===== src/rtl/layer3_ctrl_pkg.sv =====
// rtl/layer3_ctrl_pkg.sv - shared constants, state encoding and width helper for layer3_ctrl
//
// Purpose: single source of truth for the output-layer geometry (64 inputs per
// neuron, 10 neurons), the controller state encoding and the derived widths.
package layer3_ctrl_pkg;

  localparam int N_IN  = 64;
  localparam int N_OUT = 10;

  // Address/index width for a table of `depth` entries (never below 1 bit).
  function automatic int addr_w(input int depth);
    return (depth > 1) ? $clog2(depth) : 1;
  endfunction

  localparam int K_W      = addr_w(N_IN);
  localparam int N_W      = addr_w(N_OUT);
  localparam int W_ADDR_W = addr_w(N_IN * N_OUT);
  localparam int CLASS_W  = N_W;

  typedef enum logic [2:0] {
    S_IDLE,
    S_FETCH,
    S_DRAIN,
    S_CMP,
    S_DONE
  } state_t;

endpackage


===== src/rtl/layer3_ctrl_argmax_tracker.sv =====
// rtl/layer3_ctrl_argmax_tracker.sv - running signed argmax over the output logits
//
// Purpose: keeps the best (index, value) pair seen so far. load_i forces the
// first sample in; later samples replace it only when strictly greater, so a
// tie keeps the lower index.
// Ports:
//   clk_i, rst_i  clock, synchronous active-high reset
//   load_i        take value_i unconditionally (first neuron)
//   cmp_en_i      a logit sample is present this cycle
//   idx_i         neuron index of the sample
//   value_i       signed logit
//   class_o       index of the current maximum
//   max_o         current maximum value
module layer3_ctrl_argmax_tracker
  import layer3_ctrl_pkg::*;
#(
  parameter int ACC_W = 32
) (
  input  logic               clk_i,
  input  logic               rst_i,
  input  logic               load_i,
  input  logic               cmp_en_i,
  input  logic [CLASS_W-1:0] idx_i,
  input  logic [ACC_W-1:0]   value_i,
  output logic [CLASS_W-1:0] class_o,
  output logic [ACC_W-1:0]   max_o
);

  logic better;

  assign better = $signed(value_i) > $signed(max_o);

  always_ff @(posedge clk_i) begin
    if (rst_i) begin
      class_o <= '0;
      max_o   <= '0;
    end else if (cmp_en_i && (load_i || better)) begin
      class_o <= idx_i;
      max_o   <= value_i;
    end
  end

endmodule


===== src/rtl/layer3_ctrl.sv =====
// rtl/layer3_ctrl.sv - output-layer controller: streams 64x10 MAC terms, reports argmax class
//
// Purpose: on start, walks neurons n=0..9; for each one streams k=0..63 into the
// shared MAC, drains the read+MAC latency, samples the logit and feeds the
// argmax tracker. Reports the winning class/logit with a one-cycle done pulse.
// Ports:
//   clk_i, rst_i        clock, synchronous active-high reset
//   start_i             start pulse, only honoured in IDLE
//   x_addr_o, x_en_o    activation buffer read (address k)
//   w_addr_o, w_en_o    weight ROM read (address n*64+k)
//   mac_en_o            accumulate enable, read enable delayed by RD_LAT
//   mac_clear_o         marks the k=0 term so the MAC loads instead of adds
//   acc_i               signed MAC result
//   busy_o              high while a run is in progress, low in the done cycle
//   class_o, max_o      result, held until the next run completes
//   done_o              one-cycle completion pulse
module layer3_ctrl
  import layer3_ctrl_pkg::*;
#(
  parameter int ACC_W   = 32,
  parameter int RD_LAT  = 1,
  parameter int MAC_LAT = 1
) (
  input  logic                clk_i,
  input  logic                rst_i,
  input  logic                start_i,
  output logic [K_W-1:0]      x_addr_o,
  output logic                x_en_o,
  output logic [W_ADDR_W-1:0] w_addr_o,
  output logic                w_en_o,
  output logic                mac_en_o,
  output logic                mac_clear_o,
  input  logic [ACC_W-1:0]    acc_i,
  output logic                busy_o,
  output logic [CLASS_W-1:0]  class_o,
  output logic [ACC_W-1:0]    max_o,
  output logic                done_o
);

  localparam int DRAIN_CYC = RD_LAT + MAC_LAT;
  localparam int DC_W      = addr_w(DRAIN_CYC);
  localparam logic [K_W-1:0]  K_LAST  = K_W'(N_IN - 1);
  localparam logic [N_W-1:0]  N_LAST  = N_W'(N_OUT - 1);
  localparam logic [DC_W-1:0] DC_LAST = DC_W'(DRAIN_CYC - 1);

  state_t             state_q, state_d;
  logic [K_W-1:0]     k_q;
  logic [N_W-1:0]     n_q;
  logic [DC_W-1:0]    dc_q;
  logic [RD_LAT-1:0]  en_dly_q, clr_dly_q;
  logic [CLASS_W-1:0] trk_class, class_q;
  logic [ACC_W-1:0]   trk_max, max_q;
  logic               last_k, last_n, cmp_en;

  assign last_k = (k_q == K_LAST);
  assign last_n = (n_q == N_LAST);
  assign cmp_en = (state_q == S_CMP);

  always_comb begin
    state_d  = state_q;
    x_en_o   = 1'b0;
    w_en_o   = 1'b0;
    x_addr_o = '0;
    w_addr_o = '0;
    busy_o   = 1'b0;
    done_o   = 1'b0;
    case (state_q)
      S_IDLE: begin
        if (start_i) state_d = S_FETCH;
      end
      S_FETCH: begin
        x_en_o   = 1'b1;
        w_en_o   = 1'b1;
        x_addr_o = k_q;
        w_addr_o = W_ADDR_W'(n_q) * W_ADDR_W'(N_IN) + W_ADDR_W'(k_q);
        busy_o   = 1'b1;
        if (last_k) state_d = S_DRAIN;
      end
      S_DRAIN: begin
        busy_o = 1'b1;
        if (dc_q == DC_LAST) state_d = S_CMP;
      end
      S_CMP: begin
        busy_o  = 1'b1;
        state_d = last_n ? S_DONE : S_FETCH;
      end
      S_DONE: begin
        done_o  = 1'b1;
        state_d = S_IDLE;
      end
      default: state_d = S_IDLE;
    endcase
  end

  always_ff @(posedge clk_i) begin
    if (rst_i) begin
      state_q <= S_IDLE;
      k_q     <= '0;
      n_q     <= '0;
      dc_q    <= '0;
    end else begin
      state_q <= state_d;
      case (state_q)
        S_IDLE: begin
          if (start_i) begin
            k_q <= '0;
            n_q <= '0;
          end
        end
        S_FETCH: begin
          k_q  <= last_k ? '0 : k_q + K_W'(1);
          dc_q <= '0;
        end
        S_DRAIN: dc_q <= dc_q + DC_W'(1);
        S_CMP: begin
          if (!last_n) begin
            n_q <= n_q + N_W'(1);
            k_q <= '0;
          end
        end
        default: ;
      endcase
    end
  end

  // Read-latency delay line: the MAC sees enable/clear when the memory data lands.
  always_ff @(posedge clk_i) begin
    if (rst_i) begin
      en_dly_q  <= '0;
      clr_dly_q <= '0;
    end else begin
      en_dly_q[0]  <= x_en_o;
      clr_dly_q[0] <= x_en_o && (k_q == '0);
      for (int i = 1; i < RD_LAT; i++) begin
        en_dly_q[i]  <= en_dly_q[i-1];
        clr_dly_q[i] <= clr_dly_q[i-1];
      end
    end
  end

  assign mac_en_o    = en_dly_q[RD_LAT-1];
  assign mac_clear_o = clr_dly_q[RD_LAT-1];

  layer3_ctrl_argmax_tracker #(.ACC_W(ACC_W)) u_argmax (
    .clk_i    (clk_i),
    .rst_i    (rst_i),
    .load_i   (n_q == '0),
    .cmp_en_i (cmp_en),
    .idx_i    (CLASS_W'(n_q)),
    .value_i  (acc_i),
    .class_o  (trk_class),
    .max_o    (trk_max)
  );

  // The tracker starts overwriting at the first compare of a new run, so the
  // visible result is latched at done and shown straight from the tracker
  // during the done cycle itself.
  always_ff @(posedge clk_i) begin
    if (rst_i) begin
      class_q <= '0;
      max_q   <= '0;
    end else if (state_q == S_DONE) begin
      class_q <= trk_class;
      max_q   <= trk_max;
    end
  end

  assign class_o = (state_q == S_DONE) ? trk_class : class_q;
  assign max_o   = (state_q == S_DONE) ? trk_max   : max_q;

endmodule


===== config.mk =====
export PLATFORM = ihp-sg13g2
export DESIGN_NAME = layer3_ctrl
export DESIGN_NICKNAME = d
export VERILOG_FILES = /design/src/rtl/layer3_ctrl_pkg.sv /design/src/rtl/layer3_ctrl_argmax_tracker.sv /design/src/rtl/layer3_ctrl.sv
export SDC_FILE = /design/constraint.sdc
export NUM_CORES = 1
export LEC_CHECK = 0
export BUFFER_PORTS_ARGS = -buffer_cell sg13g2_buf_2
export CAP_MARGIN = 20
export CORE_ASPECT_RATIO = 1.25
export CORE_UTILIZATION = 57
export DETAILED_ROUTE_END_ITERATION = 6
export GPL_ROUTABILITY_DRIVEN = 0
export GPL_TIMING_DRIVEN = 1
export PLACE_DENSITY = 0.82
export SLEW_MARGIN = 40
export SYNTH_ARGS = -nofsm -noshare
export SYNTH_HDL_FRONTEND = slang
export SYNTH_SLANG_ARGS = --single-unit

===== constraint.sdc =====
create_clock -name clk_i -period 1.86 [get_ports clk_i]
set_input_delay 0.186 -clock clk_i [delete_from_list [all_inputs] [get_ports clk_i]]
set_output_delay 0.186 -clock clk_i [all_outputs]
set_load 0.05 [all_outputs]

===== ihp-sg13g2_excerpts/config.mk =====
# Excerpt of ihp-sg13g2/config.mk
# A value set with ?= is a default, which the design's own settings replace.
export DONT_USE_CELLS += \
sg13g2_lgcp_1 \
sg13g2_sighold \
sg13g2_slgcp_1 \
sg13g2_dfrbp_2
export IO_PLACER_V ?= Metal2
export IO_PLACER_H ?= Metal3
export MIN_ROUTING_LAYER    ?= Metal2
export MAX_ROUTING_LAYER    ?= Metal5

===== ihp-sg13g2_excerpts/tech.lef =====
# Excerpt of ihp-sg13g2/lef/sg13g2_tech.lef
LAYER Metal1
  TYPE ROUTING ;
  DIRECTION HORIZONTAL ;
  PITCH 0.42 ;
  WIDTH 0.16 ;
END Metal1
LAYER Metal2
  TYPE ROUTING ;
  DIRECTION VERTICAL ;
  PITCH 0.48 ;
  WIDTH 0.20 ;
END Metal2
LAYER Metal3
  TYPE ROUTING ;
  DIRECTION HORIZONTAL ;
  PITCH 0.42 ;
  WIDTH 0.20 ;
END Metal3
LAYER Metal4
  TYPE ROUTING ;
  DIRECTION VERTICAL ;
  PITCH 0.48 ;
  WIDTH 0.20 ;
END Metal4
LAYER Metal5
  TYPE ROUTING ;
  DIRECTION HORIZONTAL ;
  PITCH 0.42 ;
  WIDTH 0.20 ;
END Metal5
# Excerpt of ihp-sg13g2/lef/sg13g2_stdcell.lef
SITE CoreSite
  CLASS CORE ;
  SIZE 0.48 BY 3.78 ;
END CoreSite

===== ihp-sg13g2_excerpts/setRC.tcl =====
# Excerpt of ihp-sg13g2/setRC.tcl
# Resistance in kohm and capacitance in pF, per um of wire. Final timing uses extracted values instead.
set_layer_rc -layer Metal2 -resistance 2.53519E-03 -capacitance 1.69121E-04
set_layer_rc -layer Metal3 -resistance 1.54329E-03 -capacitance 1.82832E-04
set_layer_rc -layer Metal4 -resistance 6.31424E-04 -capacitance 1.66454E-04
set_layer_rc -layer Metal5 -resistance 6.84051E-04 -capacitance 8.57431E-05
set_wire_rc -signal -resistance 2.07259E-03 -capacitance 1.73072E-04
set_wire_rc -clock -resistance 2.48603E-03 -capacitance 1.44812E-04

===== ihp-sg13g2_excerpts/cells.lib =====
/* An excerpt, not the whole library; the values are those that the flow read. Cells: for some kinds
   of gate, the type with the most instances after synthesis (run 1). Some cells of the worst setup
   path after synthesis (run 1) are included. Some of that path's arcs have their delay table, with
   only the index points near the path's slews and loads. Everything else is left out. */
/* ihp-sg13g2/lib/sg13g2_stdcell_typ_1p20V_25C.lib */
library (sg13g2_stdcell_typ_1p20V_25C) {
  delay_model : table_lookup;
  capacitive_load_unit (1,pf);
  leakage_power_unit : "1pW";
  time_unit : "1ns";
  voltage_unit : "1V";
  nom_temperature : 25;
  nom_voltage : 1.2;
  operating_conditions (sg13g2_stdcell_typ_1p20V_25C) {
    process : 1;
    temperature : 25;
    voltage : 1.2;
  }
  lu_table_template (TIMING_DELAY_7x7ds1) {
    variable_1 : input_net_transition;
    variable_2 : total_output_net_capacitance;
  }
  cell (sg13g2_and2_1) {
    area : 9.072;
    cell_leakage_power : 137.61;
    pin (X) {
      direction : "output";
      function : "(A*B)";
      timing () {
        related_pin : "B";
        timing_sense : positive_unate;
        timing_type : combinational;
        cell_rise (TIMING_DELAY_7x7ds1) {
          index_1 ("0.174, 0.3294, 0.6408");
          index_2 ("0.001, 0.0234, 0.039");
          values ( \
            "0.12286, 0.19369, 0.237393", \
            "0.153264, 0.226618, 0.270243", \
            "0.194895, 0.275986, 0.319144" \
          );
        }
      }
    }
    pin (A) {
      direction : "input";
      capacitance : 0.00254256;
    }
    pin (B) {
      direction : "input";
      capacitance : 0.00253612;
    }
  }
  cell (sg13g2_buf_1) {
    area : 7.2576;
    pin (X) {
      direction : "output";
      function : "A";
      timing () {
        related_pin : "A";
        timing_sense : positive_unate;
        timing_type : combinational;
        cell_fall (TIMING_DELAY_7x7ds1) {
          index_1 ("0.0186, 0.0966");
          index_2 ("0.001, 0.0234, 0.039, 0.0648");
          values ( \
            "0.0526983, 0.107891, 0.142774, 0.200168", \
            "0.0854813, 0.142136, 0.177085, 0.234525" \
          );
        }
      }
    }
    pin (A) {
      direction : "input";
      capacitance : 0.00226339;
    }
  }
  cell (sg13g2_dfrbpq_1) {
    area : 48.9888;
    cell_leakage_power : 510.516;
    pin (Q) {
      direction : "output";
      function : "IQ";
      timing () {
        related_pin : "CLK";
        timing_sense : non_unate;
        timing_type : rising_edge;
        cell_fall (TIMING_DELAY_7x7ds1) {
          index_1 ("0.0186, 0.0966");
          index_2 ("0.001, 0.0234, 0.039");
          values ( \
            "0.154285, 0.209118, 0.243731", \
            "0.191894, 0.246853, 0.281603" \
          );
        }
      }
    }
    pin (CLK) {
      direction : "input";
      capacitance : 0.00276968;
    }
    pin (D) {
      direction : "input";
      capacitance : 0.00141962;
    }
    pin (RESET_B) {
      direction : "input";
      capacitance : 0.00508666;
    }
    ff (IQ,IQN) {
      clear : "RESET_B'";
      clocked_on : "CLK";
      next_state : "D";
    }
  }
  cell (sg13g2_mux2_1) {
    area : 18.144;
    cell_leakage_power : 246.339;
    pin (X) {
      direction : "output";
      function : "(!S*A0)+(S*A1)";
    }
    pin (A0) {
      direction : "input";
      capacitance : 0.00278055;
    }
    pin (A1) {
      direction : "input";
      capacitance : 0.00288461;
    }
    pin (S) {
      direction : "input";
      capacitance : 0.00505031;
    }
  }
  cell (sg13g2_nand2_1) {
    area : 7.2576;
    pin (Y) {
      direction : "output";
      function : "!(A*B)";
      timing () {
        related_pin : "B";
        timing_sense : negative_unate;
        timing_type : combinational;
        cell_fall (TIMING_DELAY_7x7ds1) {
          index_1 ("0.0966, 0.174, 0.3294");
          index_2 ("0.001, 0.0234");
          values ( \
            "0.0596944, 0.16506", \
            "0.0739712, 0.196359", \
            "0.0923331, 0.247586" \
          );
        }
      }
    }
    pin (A) {
      direction : "input";
      capacitance : 0.00288593;
    }
    pin (B) {
      direction : "input";
      capacitance : 0.00297812;
    }
  }
  cell (sg13g2_nor2b_1) {
    area : 9.072;
    cell_leakage_power : 130.258;
    pin (Y) {
      direction : "output";
      function : "!(A+!B_N)";
    }
    pin (A) {
      direction : "input";
      capacitance : 0.00292348;
    }
    pin (B_N) {
      direction : "input";
      capacitance : 0.00226593;
    }
  }
  cell (sg13g2_o21ai_1) {
    area : 9.072;
    cell_leakage_power : 126.64;
    pin (Y) {
      direction : "output";
      function : "!((A1+A2)*B1)";
    }
    pin (A1) {
      direction : "input";
      capacitance : 0.00337155;
    }
    pin (A2) {
      direction : "input";
      capacitance : 0.0033406;
    }
    pin (B1) {
      direction : "input";
      capacitance : 0.00320963;
    }
  }
}

=== Use of the excerpt's cells after synthesis (run 1) ===
{| class="wikitable"
|+ Instances and area
! cell type !! number !! area (um2)
|-
| dfrbpq_1 || 88 || 4311.0
|-
| nor2b_1 || 62 || 562.5
|-
| mux2_1 || 61 || 1106.8
|-
| and2_1 || 46 || 417.3
|-
| o21ai_1 || 32 || 290.3
|-
| buf_1 || 32 || 232.2
|-
| nand2_1 || 17 || 123.4
|-
| other types (30) || 200 || 2026.5
|-
| total || 538 || 9070.0
|}

=== Slew, load and delay along the worst setup path after synthesis (run 1) ===
Ideal clock, no wire load.

* Path kind: register -> register
* Clock arrival at the launching flip-flop: 0.0000 ns

{| class="wikitable"
|+ Arc by arc
! cell type !! pins !! transitions !! input transition (ns) !! output load (pF) !! arc delay (ns) !! arrival at the output (ns)
|-
| dfrbpq_1 || CLK -> Q || rise -> fall || 0.0000 || 0.0022 || 0.1483 || 0.1483
|-
| buf_1 || A -> X || fall -> fall || 0.0180 || 0.0264 || 0.1145 || 0.2628
|-
| nor2_1 || B -> Y || fall -> rise || 0.0889 || 0.0158 || 0.1510 || 0.4138
|-
| nand2_1 || B -> Y || rise -> fall || 0.1528 || 0.0022 || 0.0765 || 0.4904
|-
| buf_1 || A -> X || fall -> fall || 0.0462 || 0.0175 || 0.1054 || 0.5957
|-
| buf_1 || A -> X || fall -> fall || 0.0630 || 0.0368 || 0.1573 || 0.7530
|-
| o21ai_1 || A2 -> Y || fall -> rise || 0.1198 || 0.0526 || 0.4638 || 1.2168
|-
| and2_1 || B -> X || rise -> rise || 0.5400 || 0.0014 || 0.1829 || 1.3996
|}

* Data arrival time: 1.3996 ns
* Data required time: 1.7395 ns
* Slack: 0.3398 ns

==> run_results.csv, run 1 <==
group,metric,value,unit
cts,cts_buffers,17,
routing,antenna_left,0,
cells_and_area,fillers,734,
synth,synth_ff_type,"dfrbpq_1",
sta,slew_violations,0,
routing,drt-metal2-wl,9.96,mm
sta,worst_slew_pin_slew,0.285,ns
floorplanning,fp.dieH,176,microns
floorplanning,taps,0,
grt,grt_start_max_net_pins,17,
outcome,status,"finished, violations left",
cts,clock_sinks,88,
cells_and_area,stdcell_area,0.0109,sq mm
cts,clock_latency,0.34,ns
floorplanning,core,0.0153,sq mm
sta,max_slew_margin,88.6,%
flow_run,maxCapViolations,0,
placement,dp_hpwl,13.4,mm
floorplanning,chipWidth,148,microns
routing,wl_metal4,359,microns
cells_and_area,mostFrequentLayoutCells,"buf_2 (98), dfrbpq_1 (88), tiehi (88), nor2b_1 (62), mux2_1 (61)",
worst_setup_path,reg2reg_depth,9,
sta,finalCriticalPeriod,1.75,ns
cts,cts.path.max_buffers,2,
sta,clock-skew-final,0.00468,ns
synth,syn_avg_cell_area,16.9,sq um
grt,grt_pass1_wl,26.6,mm
placement,portBuffers,92,
cells_and_area,insertedDiodeCount,0,
sta,max_freq,571,MHz
worst_setup_path,crit_fanout,7,
outcome,violations,"max-fanout violations",
cts,tritoncts,"done",
worst_setup_path,crit_required,2.08,ns
min_path,hold_class,"in2reg",
min_path,hold_start,"acc_i[16]",
cts,htreeDepth,4,
cts,hold_buffers,0,
routing,dr_wl_metal3,6.45,mm
grt,grt_antenna_before_repair,0,
power_and_ir_drop,p_leak,331,nW
routing,wl,16.8,mm
cells_and_area,nNetsFinal,770,
worst_setup_path,setup.worst_path.start_class,"flip-flop",
routing,routed_via_density,5.37,
sta,rsz0062_at_grt,"true",
floorplanning,ios,93,
power_and_ir_drop,ir_drop,3.89,mV
grt,grt_overflow,0,
synth,synth-seq-area-share,47.5,%
floorplanning,fp-row-count,36,
cells_and_area,drive_above_1_share,17.7,%
routing,vias,3979,
sta,tns,0,ns
worst_setup_path,critPathArrivalTime,1.97,ns
worst_setup_path,end_kind,"flip-flop",
cts,root_buffer,"buf_4",
worst_setup_path,r2r_end,"u_argmax.max_o[21]",
synth,synth_seq_cells,88,
floorplanning,initial_utilization,59.3,%
routing,drt_iter0_drc,220,
synth,syn-cell-area,0.00907,sq mm
power_and_ir_drop,p_per_area,358,mW/mm^2
synth,syn_inst,538,
worst_setup_path,rr_startpoint,"u_argmax.max_o[12]",
sta,fin_crit_sh,94.1,%
grt,grt.total_usage,9.01,%
worst_setup_path,worst-r2r-setup-slack,0.11,ns
grt,grt_pass1_vias,4039,
routing,drc,0,
placement,place_area,0.0104,sq mm
synth,yosys_warnings,1,
cts,clkTransAtPathRegs,0.04,ns
routing,first_pass_iters,4,
synth,yosysUniqueCellTypes,37,
worst_setup_path,path_class,"reg2reg",
sta,hold_violations,0,
min_path,hold_depth,3,
cells_and_area,area_growth,20.3,%
floorplanning,die-area,0.0260,sq mm
cells_and_area,layout_commonest_cell,"buf_2",
min_path,hold_path_end,"u_argmax.max_o[16]",
sta,setup-violations-final,0,
sta,drv_fanout,1,
routing,wl_per_cell,22.6,microns
-- critical path, cell delays in order, from the launching register on --
cell	delay [ns]
dfrbpq_1	0.24
xor2_1	0.13
nor4_1	0.17
nand4_1	0.19
a21o_1	0.16
a21oi_2	0.07
o21ai_1	0.11
nand2_2	0.10
buf_1	0.24
mux2_1	0.22
-- state kept, by name, indices dropped and copies added, names as in the netlist --
| name | flops |
|---|---|
| u_argmax.class_o | 4 |
| state_q | 3 |
| u_argmax.max_o | 32 |
| k_q | 6 |
| max_q | 32 |
| class_q | 4 |
| dc_q | 1 |
| n_q | 4 |
| mac_clear_o | 1 |
| mac_en_o | 1 |
-- cells by family after synthesis --
group | count (synthesis) | share of synthesized area, %
AO/OA/AOI/OAI | 64 | 7.10
XOR/XNOR | 23 | 3.68
buffers and inverters | 66 | 5.72
flip-flops | 88 | 47.5
multiplexers | 62 | 12.4
other | 1 | 0.0800
AND/OR/NAND/NOR | 234 | 23.5
-- how the worst max path moves through the flow --
stage                            start            endpoint
floorplan                   state_q[0]           max_q[17]
global placement             acc_i[11]  u_argmax.max_o[16]
detailed placement           acc_i[30]  u_argmax.max_o[21]
CTS                         state_q[1]            max_o[9]
global route        u_argmax.max_o[30]  u_argmax.max_o[17]
finish              u_argmax.max_o[12]  u_argmax.max_o[21]
-- through the flow --
step / hold slack [ns] / std cells / power (mW) / utilization (%) / worst slack, ns
finish: 0.121 / 741 / 3.91 / 71.4 / 0.109
detailed placement: 0.290 / 713 / 2.79 / 68.3 / 0.136
global placement: 0.281 / 713 / 2.79 / 68.3 / 0.190
floorplan: 0.268 / 625 / 2.72 / - / 0.340
global route: 0.0887 / 741 / 4.03 / 71.4 / -0.0164
CTS: 0.106 / 738 / 3.93 / 71.2 / 0.0524
-- power by group --
group          internal, mW  switching (mW)
registers              2.56         0.00304
clock network         0.662           0.483
logic                0.0728           0.128
-- cells in the mapped netlist (2+ instances only) --
library cell,count,area [sq um]
nand4_1,8,87.1
o21ai_1,32,290
nor4_1,4,43.5
and4_1,2,29.0
xnor2_1,7,102
mux2_1,61,1110
a22oi_1,5,54.2
nor2_1,41,298
nand2_1,17,123
nor2b_1,62,562
a221oi_1,6,87.1
buf_1,32,232
nand3_1,9,81.6
nand3b_1,3,38.1
xor2_1,16,232
a21oi_1,16,145
a21oi_2,2,29.0
nand2b_1,25,227
dfrbpq_1,88,4310
a21o_1,3,38.1
nor4_2,3,65.3
and2_1,46,417
buf_8,5,118
nor3_1,6,54.4
inv_1,27,147
-- layout make-up --
class | instances | area (sq um) | share of cell area (%)
Clock buffer | 17 | 392 | 3.59
Clock inverter | 8 | 43.5 | 0.399
Inverter | 28 | 156 | 1.43
Multi-Input combinational cell | 383 | 4240 | 38.8
Sequential cell | 88 | 4310 | 39.5
Tie cell | 88 | 639 | 5.85
Timing Repair Buffer | 129 | 1140 | 10.4
-- metal layers --
metal / GRT usage, % / part of all wire (%) / vias up
Metal5: 0 / 0.012 / -
Metal4: 0 / 2.1 / 2
Metal3: 12.4 / 38 / 69
Metal2: 25.0 / 59 / 1745
Metal1: - / - / 2163
-- what timing repair did --
item / CTS / global route
resized for setup: 1 / 1
setup buffers: 0 / 3
pin swaps: 0 / 1
setup endpoints to repair: 29 / 49
Power figures use the tool's default switching activity.
==> run 2: changes to the inputs <==
--- a/config.mk
+++ b/config.mk
@@ -16,4 +16,5 @@
 export SLEW_MARGIN = 40
 export SYNTH_ARGS = -nofsm -noshare
 export SYNTH_HDL_FRONTEND = slang
+export SYNTH_HIERARCHICAL = 1
 export SYNTH_SLANG_ARGS = --single-unit
==> run 2 against run 1 <==
  * The run still ends with max-fanout violations unresolved
  * Final area is 8.9% higher
  * Synthesized cell count is 0.37% lower
  * Setup slack worse by 0.095 ns
  * Critical path depth is 4 higher
  * Largest power group unchanged
==> run_results.csv, run 2 <==
group,metric,value,unit
grt,grt_overflow,0,
routing,top_layer,"Metal4",
worst_setup_path,path_class,"reg2reg",
routing,vias,4072,
cts,clock_latency,0.31,ns
grt,grt.total_usage,8.75,%
cells_and_area,final_util,74.1,%
synth,yosysUniqueCellTypes,36,
grt,grt_pass1_vias,4206,
cells_and_area,insertedDiodeCount,0,
synth,synth_seq_cells,88,
sta,drv_fanout,1,
sta,rsz0062_at_grt,"true",
cells_and_area,nNetsFinal,799,
floorplanning,fp.dieH,179,microns
routing,drt_iter0_drc,281,
sta,max_slew_margin,87.7,%
floorplanning,core,0.0160,sq mm
outcome,violations,"max-fanout violations",
cts,cts_buffers,17,
placement,dp_hpwl,13.0,mm
min_path,hold_class,"in2reg",
worst_setup_path,critPathArrivalTime,2.02,ns
sta,finalCriticalPeriod,1.85,ns
sta,slew_violations,0,
worst_setup_path,worst-r2r-setup-slack,0.01,ns
routing,drt-metal2-wl,9.92,mm
worst_setup_path,end_kind,"flip-flop",
worst_setup_path,setup.worst_path.start_class,"flip-flop",
grt,grt_start_max_net_pins,17,
grt,grt_pass1_wl,26.6,mm
worst_setup_path,crit_fanout,8,
floorplanning,taps,0,
cts,clock_sinks,88,
routing,dr_wl_metal3,6.73,mm
routing,first_pass_iters,4,
placement,portBuffers,92,
routing,wl_metal4,291,microns
synth,syn_inst,536,
cells_and_area,layout_commonest_cell,"nor2b_1",
sta,worst_slew_pin_slew,0.309,ns
floorplanning,initial_utilization,58.8,%
sta,clock-skew-final,0.0171,ns
cells_and_area,drive_above_1_share,18.2,%
power_and_ir_drop,ir_drop,6.10,mV
sta,max_freq,542,MHz
synth,yosys.area.top_type,"dfrbpq_1",
sta,fin_crit_sh,99.2,%
synth,syn_avg_cell_area,17.6,sq um
placement,place_area,0.0108,sq mm
synth,yosys_warnings,4,
power_and_ir_drop,p_leak,343,nW
routing,routed_via_density,5.29,
power_and_ir_drop,p_per_area,394,mW/mm^2
floorplanning,die-area,0.0268,sq mm
cts,clkTransAtPathRegs,0.03,ns
synth,yosysTopAreaCellShare,45.7,%
synth,syn-cell-area,0.00943,sq mm
cells_and_area,reg.largest.list,"max_q (32), u_argmax/max_o (32), k_q (6)",
cts,root_buffer,"buf_8",
grt,grt_antenna_before_repair,0,
sta,setup-violations-final,0,
cells_and_area,mostFrequentLayoutCells,"nor2b_1 (108), buf_2 (96), dfrbpq_1 (88), tiehi (88), mux2_1 (68)",
sta,hold_violations,0,
routing,drc,0,
floorplanning,fp-row-count,37,
routing,antenna_left,0,
cts,htreeDepth,4,
worst_setup_path,crit_required,2.03,ns
flow_run,maxCapViolations,0,
synth,yosysMostFrequentCell,"nor2b_1",
cts,cts.path.max_buffers,2,
cts,tritoncts,"done",
synth,yosys-top-cells-area,"dfrbpq_1 (46%), mux2_1 (13%), nor2b_1 (11%)",
routing,wl_per_cell,22.0,microns
routing,wl,16.9,mm
synth,synth_ff_type,"dfrbpq_1",
outcome,status,"finished, violations left",
synth,synthTopCellsByCount,"nor2b_1 (110), dfrbpq_1 (88), mux2_1 (68)",
cells_and_area,area_growth,26.0,%
floorplanning,chipWidth,150,microns
floorplanning,ios,93,
synth,synth-seq-area-share,45.7,%
cells_and_area,stdcell_area,0.0119,sq mm
==> run 2: changes by cell type after synthesis, sizes merged, moves of 10 or more <==
cell   change
o21ai     -17
nor3      +14
nor2b     +48
and2      -38
mux2      +12
nor4      +10
==> run 2: timing repair <==
item / in CTS / in global routing
hold buffers: 0 / 0
setup buffers: 4 / 4
pin swaps: 5 / 5
endpoints found under the setup margin: 8 / 44
gates resized for setup: 5 / 12
==> run 2: final timing paths <==
path	start	to	cells past startpoint
max	u_argmax/max_o[18]	u_argmax/max_o[4]	13
min	rst_i	max_q[26]	2
min reg2reg	state_q[1]	state_q[2]	2
max reg2reg	u_argmax/max_o[18]	u_argmax/max_o[4]	13
==> run 2: critical path, cell delays in order (launching register included) <==
cell	delay, ns
dfrbpq_1	0.19
nor2b_1	0.08
or4_1	0.20
buf_1	0.09
nor4_2	0.14
buf_2	0.12
nand4_1	0.09
nand4_1	0.07
nand2_1	0.06
a221oi_1	0.19
buf_4	0.17
buf_8	0.08
buf_16	0.07
mux2_1	0.15
==> run 2: final cells by class <==
| class | count | area [sq um] |
|---|---|---|
| inverters | 27 | 160 |
| tie cells | 88 | 639 |
| fillers | 722 | 4160 |
| clock inverters | 8 | 43.5 |
| multi-input cells | 387 | 4440 |
| clock buffers | 17 | 749 |
| repair buffers | 155 | 1550 |
| flip-flops and latches | 88 | 4310 |
==> run 2: cells by family after synthesis <==
| kind of cell | after synthesis | share of synthesized area, % |
|---|---|---|
| AOI/OAI and AO/OA | 44 | 4.96 |
| and+or+nand+nor | 245 | 23.8 |
| DFF | 88 | 45.7 |
| buffers and inverters | 59 | 7.35 |
| xor gates and xnor gates | 24 | 3.69 |
| other | 2 | 0.154 |
| muxes | 74 | 14.3 |
==> run 2: through the flow <==
step	hold slack [ns]	instances	worst slack, ns	TNS [ns]	total power, mW
after floorplan	0.296	622	0.250	0	2.73
after global placement	0.302	737	0.0445	0	2.79
after detailed placement	0.312	738	-0.287	-2.39	2.80
after CTS	0.0779	767	0.0106	0	4.71
after global routing	0.0489	770	-0.155	-3.68	4.81
final	0.0796	770	0.0143	0	4.69
==> run 2: per-layer routing <==
| layer | track usage [%] | vias up |
|---|---|---|
| Metal5 | 0 | - |
| Metal4 | 0.0676 | 0 |
| Metal3 | 12.7 | 62 |
| Metal2 | 23.4 | 1769 |
| Metal1 | - | 2241 |
==> run 2: power by group <==
| part | internal, mW | switching, mW |
|---|---|---|
| clock | 1.30 | 0.602 |
| sequential | 2.57 | 0.00391 |
| combinational | 0.0794 | 0.133 |
==> run 3: changes to the inputs <==
--- a/config.mk
+++ b/config.mk
@@ -7,12 +7,14 @@
 export LEC_CHECK = 0
 export BUFFER_PORTS_ARGS = -buffer_cell sg13g2_buf_2
 export CAP_MARGIN = 20
+export CELL_PAD_IN_SITES_DETAIL_PLACEMENT = 0
+export CELL_PAD_IN_SITES_GLOBAL_PLACEMENT = 2
 export CORE_ASPECT_RATIO = 1.25
-export CORE_UTILIZATION = 57
+export CORE_UTILIZATION = 39
 export DETAILED_ROUTE_END_ITERATION = 6
 export GPL_ROUTABILITY_DRIVEN = 0
 export GPL_TIMING_DRIVEN = 1
-export PLACE_DENSITY = 0.82
+export PLACE_DENSITY_LB_ADDON = 0.1
 export SLEW_MARGIN = 40
 export SYNTH_ARGS = -nofsm -noshare
 export SYNTH_HDL_FRONTEND = slang
==> run 3 against run 2 <==
  * The flow still finishes with violations (max-fanout violations)
  * Global-route usage is 2.0 points lower
  * Final area rose by 0.11%
  * Wire length increased by 4.8%
  * Critical path type unchanged
==> run_results.csv, run 3 (synthesis gave the netlist of run 2 again) <==
group,metric,value,unit
cts,cts_buffers,17,
placement,dp_hpwl,14.1,mm
floorplanning,die-area,0.0364,sq mm
grt,grt.total_usage,6.72,%
worst_setup_path,critPathArrivalTime,1.91,ns
outcome,status,"finished, violations left",
power_and_ir_drop,p_per_area,395,mW/mm^2
cells_and_area,multi_input_area,0.00445,sq mm
sta,fin_crit_sh,93.3,%
sta,max_freq,577,MHz
placement,placed_cells,751,
placement,portBuffers,92,
cells_and_area,mostFrequentLayoutCells,"nor2b_1 (109), buf_2 (98), tiehi (88), dfrbpq_1 (85), mux2_1 (68)",
floorplanning,core,0.0236,sq mm
grt,grt_overflow,0,
flow_run,maxCapViolations,0,
outcome,violations,"max-fanout violations",
floorplanning,initial_utilization,40.0,%
sta,finalCriticalPeriod,1.73,ns
floorplanning,fp.dieH,209,microns
worst_setup_path,end_kind,"flip-flop",
sta,clock-skew-final,0.00740,ns
worst_setup_path,path_class,"reg2reg",
power_and_ir_drop,p_leak,791,nW
grt,grt_pass1_vias,4293,
cts,cts.path.max_buffers,2,
power_and_ir_drop,ir_drop,9.20,mV
cells_and_area,fillers,1414,
cells_and_area,drive_above_1_share,18.5,%
cells_and_area,seq_area,0.00432,sq mm
routing,wl_per_cell,22.7,microns
floorplanning,ios,93,
sta,worst_slew_pin_slew,0.320,ns
grt,grt_start_max_net_pins,17,
routing,drt_iter0_drc,150,
sta,drv_fanout,1,
placement,place_area,0.0109,sq mm
cts,clock_sinks,88,
grt,grt_antenna_before_repair,0,
cells_and_area,reg.largest.list,"max_q (32), u_argmax/max_o (32), k_q (6)",
sta,setup-violations-final,0,
sta,fin_ws,0.125,ns
grt,grt_pass1_wl,28.2,mm
cts,root_buffer,"buf_8",
routing,antenna_left,0,
cts,htreeDepth,4,
sta,tns,0,ns
worst_setup_path,crit_path_start,"u_argmax/max_o[27]",
cells_and_area,final_util,50.4,%
floorplanning,taps,0,
sta,hold_violations,0,
cts,clkTransAtPathRegs,0.03,ns
cells_and_area,final_cells,783,
routing,routed_via_density,5.19,
routing,wl,17.8,mm
worst_setup_path,setup.worst_path.start_class,"flip-flop",
cts,clock_latency,0.30,ns
cts,tritoncts,"done",
cts,hold_buffers,0,
min_path,hold_start,"acc_i[16]",
routing,first_pass_iters,4,
cells_and_area,layout_commonest_cell,"nor2b_1",
worst_setup_path,crit_required,2.04,ns
sta,hold-worst-slack,0.169,ns
cells_and_area,stdcell_area,0.0119,sq mm
sta,max_slew_margin,87.2,%
power_and_ir_drop,total_power,4.70,mW
cells_and_area,area_growth,26.1,%
sta,slew_violations,0,
worst_setup_path,rr_startpoint,"u_argmax/max_o[27]",
routing,vias,4065,
cells_and_area,nNetsFinal,812,
min_path,hold_class,"in2reg",
floorplanning,fp-row-count,45,
placement,pre_cts_ws,-0.0371,ns
floorplanning,chipWidth,174,microns
cells_and_area,insertedDiodeCount,0,
routing,drc,0,
worst_setup_path,crit_fanout,8,
[run 3: cell count changes in the layout (fill, tap and decap cells not counted)]
cell,previous run,this run
buf_16,21,18
dfrbpq_1,88,85
nor4_1,13,11
buf_1,50,62
buf_8,4,3
nor2b_2,2,1
nor4_2,4,6
buf_2,96,98
dfrbpq_2,0,3
buf_4,1,4
nor2b_1,108,109
[run 3: worst paths after layout]
path	endpoint	slack, ns	depth (start not counted)
min	u_argmax/max_o[16]	0.17	3
max reg2reg	u_argmax/class_o[3]	0.13	10
max	u_argmax/class_o[3]	0.13	10
min reg2reg	dc_q	0.32	2
[run 3: layout make-up]
class	count	share of cell area, %
multi-input combinational	387	37.4
tie	88	5.37
sequential	88	36.3
inverter	27	1.34
clock buffer	17	6.30
timing repair buffer	168	12.9
clock inverter	8	0.366
[run 3: metal layers]
metal   track usage [%]  vias up  wire length (microns)
Metal2             18.0     1735                  10200
Metal3             9.80       62                   7200
Metal5                0        -                      0
Metal1                -     2268                      -
Metal4                0        0                    360
[run 3: timing repair]
action / CTS / global route
setup buffers: 0 / 7
endpoints found under the setup margin: 0 / 35
gates resized for setup: 0 / 13
[run 3: power breakdown]
group	switching [mW]	internal [mW]
Sequential	0.00410	2.57
Clock	0.609	1.30
Combinational	0.133	0.0804
Total	0.746	3.95
[run 3: worst max-delay path, cell delays in order (launching register included)]
cell and delay (ns):
dfrbpq_2 0.20, xor2_1 0.12, nor4_2 0.19, nand2_2 0.10, nor4_2 0.11, and3_1 0.17, a221oi_1 0.08, a221oi_1 0.19
buf_4 0.19, buf_16 0.10, mux2_2 0.17
